<file path="src/rtl/fuel_pkg.sv">
// Shared types and constants for the fuel-pump cost display sequencer.
// Segment patterns are ordered {g,f,e,d,c,b,a}, active-high.
package fuel_pkg;

  typedef enum logic [1:0] {
    IDLE  = 2'd0,
    COUNT = 2'd1,
    DONE  = 2'd2
  } state_t;

  localparam int MAX_COST_DEFAULT = 99;

  localparam logic [6:0] SEG_0     = 7'b0111111;
  localparam logic [6:0] SEG_1     = 7'b0000110;
  localparam logic [6:0] SEG_2     = 7'b1011011;
  localparam logic [6:0] SEG_3     = 7'b1001111;
  localparam logic [6:0] SEG_4     = 7'b1100110;
  localparam logic [6:0] SEG_5     = 7'b1101101;
  localparam logic [6:0] SEG_6     = 7'b1111101;
  localparam logic [6:0] SEG_7     = 7'b0000111;
  localparam logic [6:0] SEG_8     = 7'b1111111;
  localparam logic [6:0] SEG_9     = 7'b1101111;
  localparam logic [6:0] SEG_BLANK = 7'b0000000;

  localparam logic [6:0] SEG_DIGITS [10] = '{
    SEG_0, SEG_1, SEG_2, SEG_3, SEG_4,
    SEG_5, SEG_6, SEG_7, SEG_8, SEG_9
  };

  // tens*10 + ones using shifts only (tens*8 + tens*2 + ones).
  function automatic logic [6:0] bcd_to_bin(input logic [3:0] tens, input logic [3:0] ones);
    return 7'({tens, 3'b000}) + 7'({tens, 1'b0}) + 7'(ones);
  endfunction

endpackage

</file>
<file path="src/rtl/seg7_decoder.sv">
// Combinational BCD to seven-segment decoder; codes 10..15 are blanked.
module seg7_decoder
  import fuel_pkg::*;
(
  input  logic [3:0] bcd,
  output logic [6:0] seg
);

  always_comb begin
    seg = SEG_BLANK;
    if (bcd < 4'd10) begin
      seg = SEG_DIGITS[bcd];
    end
  end

endmodule

</file>
<file path="src/rtl/fuel_fsm.sv">
// Fuel-pump cost display sequencer: latches a clamped cost on start and counts
// a two-digit BCD display up to it, one step every TICK_DIV cycles.
module fuel_fsm
  import fuel_pkg::*;
#(
  parameter int TICK_DIV = 1,
  parameter int MAX_COST = MAX_COST_DEFAULT
) (
  input  logic       clk,
  input  logic       reset,
  input  logic       start,
  input  logic [7:0] final_cost,
  output logic [6:0] seg_digit1,
  output logic [6:0] seg_digit2,
  output logic       done
);

  localparam int              TICK_W    = (TICK_DIV > 1) ? $clog2(TICK_DIV) : 1;
  localparam logic [TICK_W-1:0] TICK_LAST = TICK_W'(TICK_DIV - 1);
  localparam logic [6:0]      MAX_T     = 7'(MAX_COST);

  state_t              state_reg;
  logic [3:0]          tens_reg;
  logic [3:0]          ones_reg;
  logic [6:0]          target_reg;
  logic [TICK_W-1:0]   tick_reg;

  logic [6:0]          target_next;
  logic [6:0]          count_bin;

  always_comb begin
    target_next = final_cost[6:0];
    if (final_cost > 8'(MAX_COST)) begin
      target_next = MAX_T;
    end
  end

  assign count_bin = bcd_to_bin(tens_reg, ones_reg);

  always_ff @(posedge clk) begin
    if (!reset) begin
      state_reg  <= IDLE;
      tens_reg   <= 4'd0;
      ones_reg   <= 4'd0;
      target_reg <= 7'd0;
      tick_reg   <= '0;
    end else begin
      case (state_reg)
        IDLE, DONE: begin
          if (start) begin
            target_reg <= target_next;
            tens_reg   <= 4'd0;
            ones_reg   <= 4'd0;
            tick_reg   <= '0;
            state_reg  <= COUNT;
          end
        end
        COUNT: begin
          // Compare before incrementing so the display never overshoots.
          if (count_bin == target_reg) begin
            state_reg <= DONE;
          end else if (tick_reg == TICK_LAST) begin
            tick_reg <= '0;
            if (ones_reg == 4'd9) begin
              ones_reg <= 4'd0;
              tens_reg <= tens_reg + 4'd1;
            end else begin
              ones_reg <= ones_reg + 4'd1;
            end
          end else begin
            tick_reg <= tick_reg + 1'b1;
          end
        end
        default: state_reg <= IDLE;
      endcase
    end
  end

  logic [3:0] digit [2];
  logic [6:0] seg   [2];

  assign digit[0] = tens_reg;
  assign digit[1] = ones_reg;

  generate
    for (genvar gi = 0; gi < 2; gi++) begin : g_dec
      seg7_decoder u_dec (
        .bcd (digit[gi]),
        .seg (seg[gi])
      );
    end
  endgenerate

  assign seg_digit1 = seg[0];
  assign seg_digit2 = seg[1];
  assign done       = (state_reg == DONE);

endmodule

</file>
<file path="config.mk">
export PLATFORM = asap7
export DESIGN_NAME = fuel_fsm
export DESIGN_NICKNAME = d
export VERILOG_FILES = /design/src/rtl/fuel_pkg.sv /design/src/rtl/seg7_decoder.sv /design/src/rtl/fuel_fsm.sv
export SDC_FILE = /design/constraint.sdc
export NUM_CORES = 1
export LEC_CHECK = 0
export ABC_AREA = 1
export BUFFER_PORTS_ARGS = -buffer_cell BUFx3_ASAP7_75t_R
export CORE_ASPECT_RATIO = 0.8
export CORE_MARGIN = 1.5
export CORE_UTILIZATION = 36
export CORNER = WC
export CTS_CLUSTER_DIAMETER = 10
export DETAILED_ROUTE_END_ITERATION = 7
export MAX_ROUTING_LAYER = M5
export PLACE_DENSITY = 0.58
export SYNTH_ARGS = -nofsm -noshare
export SYNTH_HDL_FRONTEND = slang
export SYNTH_SLANG_ARGS = --single-unit
</file>
<file path="constraint.sdc">
# times in ps, capacitances in fF
create_clock -name clk -period 698 [get_ports clk]
set_input_delay 104.7 -clock clk [delete_from_list [all_inputs] [get_ports clk]]
set_output_delay 104.7 -clock clk [all_outputs]
set_load 1 [all_outputs]
</file>
==> metrics.cfg <==
[placed_design]
gp_congestion=0.5589
port_buffers=25
dpl-instance-area_um2=27.22
dp_slack_ps=13.63
placedCellCount=285
post-dp-hpwl_um=360.9

[sta]
max_clock_freq_mhz=1495
fin_crit_sh_pct=95.83
fin_crit_ps=668.9
finClkSkew_ps=6.771
fin_tns_setup_ps=0
setup_viol=0
hold_violations=0
slew_headroom_pct=57.11
worst_slack_ps=29.12
worstMarginPinSlew_ps=137.2
drv_slew=0

[floorplanning]
dieArea_um2=125.9
die-height_um=10.34
row_count=26
initial_core_util_pct=37.87
core-area_um2=64.06
fp.dieW_um=12.18
io-pin-count=26

[cells_and_area]
layout-drive-gt1-share_pct=37.08
area_delta_synth_final_pct=15.87
fin_util_pct=43.88
final_cells=292
fin_area_um2=28.11
final_cell_mix=INVx1 (28), BUFx3 (26), NOR2x1 (22)
nets=255
n_antenna_cell=0
largest_reg_flops=7
final_common_cell=INVx1
n_fill_cell=353

[synth]
ys_ff_latch=17
yosys_warnings=1
synth_area_per_cell_um2=0.1139
netlist_area_um2=24.26
synth_cell_types=27
ys_seq_area_share_pct=20.43
synthCells=213
synthesis.nets=227

[cts]
cts_inserted_buffers=3
clk_pin_slew_ps=55
cts_sinks=17
clk_path_buf_depth=2
cts_tree=done
clk_latency_ps=70
postCtsHoldBufs=0
cts-htree-levels=1
cts-root-buf=BUFx2

[critical_path]
reg2reg_from=tens_reg[0]
start_kind=flip-flop
critPathRequiredTime_ps=747
startpoint=tens_reg[0]
cp.arrival_ps=718
path_class=reg -> reg
path_max_fanout=4
endpoint_kind=flip-flop

[route]
first_pass_iters=2
vias_per_cell=5.654
remaining_drc_errors=0
routedWlPerCell_um=1.466
vias=1651
wl_m2_um=199
antenna_left=0
drt_iter0_drc=24
route.m3.wl_um=189
wl_um=428
wl_m4_um=27
top_layer=M5

[grt]
grt_pass1_wl_um=706
grt_usage_pct=5.488
grt_pass1_vias=1552
overflow=0
grt_max_degree=13

[min_path]
worstHoldStart=final_cost[2]
hold_path_class=in -> reg

[run_status]
status=finished, final reports clean

[power_and_ir_drop]
p_leak_nw=338.6
ir_drop_v=0.001012
cellPowerDensity_nw_per_um2=3641

[run]
drv_cap=0

## power breakdown
| group | switching (mW) | internal, mW | total, mW |
|---|---|---|---|
| combinational | 0.0256 | 0.0260 | 0.0519 |
| clock | 0.00825 | 0.0147 | 0.0229 |
| sequential | 0.00186 | 0.0256 | 0.0275 |
| total | 0.0357 | 0.0663 | 0.102 |
## timing repair
action / CTS / global route
setup buffers: 0 / 3
setup endpoints to repair: 0 / 9
gates resized for setup: 0 / 1
## per-layer routing
layer / GRT usage, % / vias to the layer above
M1: - / 711
M2: 10.50 / 869
M3: 7.589 / 59
M4: 1.547 / 12
M5: 0.9325 / 0
M6: - / 0
M7: - / -
## critical path: stages (launching register included)
cell      delay, ps
DFFHQNx1         91
INVx1            30
FAx1            108
NOR2x1           35
INVx1            27
FAx1             97
BUFx2            49
XNOR2x2          42
NOR3x1           22
NAND3x1          20
NOR2x1           19
AOI21x1          16
OAI21x1          42
NOR2x1           30
NOR2x1           21
## per-stage QoR
step / power [mW] / hold WS [ps]
5_1_grt: 0.1063 / 55.77
3_3_place_gp: 0.08013 / 112.4
6_report: 0.1023 / 59.40
2_1_floorplan: 0.07233 / 109.1
3_5_place_dp: 0.08018 / 113.6
4_1_cts: 0.1025 / 57.07
## kinds of logic (layout without fill, tap and decap cells)
family | count (synthesis) | in the layout | share of synthesized area, %
AOI/OAI and AO/OA | 46 | 46 | 20.19
xor gates and xnor gates | 18 | 18 | 12.02
adders and majority gates | 3 | 3 | 2.524
buffers and inverters | 50 | 77 | 12.98
DFF | 17 | 17 | 20.43
and+or+nand+nor | 79 | 79 | 31.85
## path summary, 6_finish.rpt
check	endpoint	slack [ps]	cells after the start
worst max-delay path	tens_reg[2]	29	14
worst min-delay path	target_reg[2]	59	3
worst max register to register	tens_reg[2]	29	14
worst min register to register	target_reg[2]	114	2
## final cells by class
cell class	instances	area [um2]	area share [%]
Inverter	34	1.604	5.705
Sequential cell	17	4.957	17.63
Clock buffer	4	0.6561	2.334
Tap cell	52	1.516	5.394
Multi-Input combinational cell	146	16.15	57.47
Timing Repair Buffer	39	3.222	11.46
## synthesized netlist by cell type
cell      number  area (um2)
OA21x2         2      0.2041
INVx1         28       1.225
NAND3x1        5      0.8019
AOI21x1        9       1.050
NAND2x1       20       1.750
AND2x4         1      0.1458
OA211x2        9       1.050
AND3x1         8      0.6998
NOR2x2         1      0.1458
AND2x2         9      0.7873
INVx2          5      0.2916
XOR2x2        11       1.764
BUFx2         10      0.7290
XNOR2x2        5      0.8019
NOR3x1         3      0.4811
XOR2x1         2      0.3499
BUFx6f         2      0.2916
DFFHQNx1      17       4.957
BUFx12f        1      0.2624
NAND2x2        2      0.2916
OAI21x1       11       1.283
FAx1           3      0.6124
BUFx3          3      0.2624
NOR2x1        22       1.925
INVx4          1     0.08748
OR3x1          8      0.6998
AO21x1        15       1.312
No activity file was read; power rests on OpenSTA's default activity.
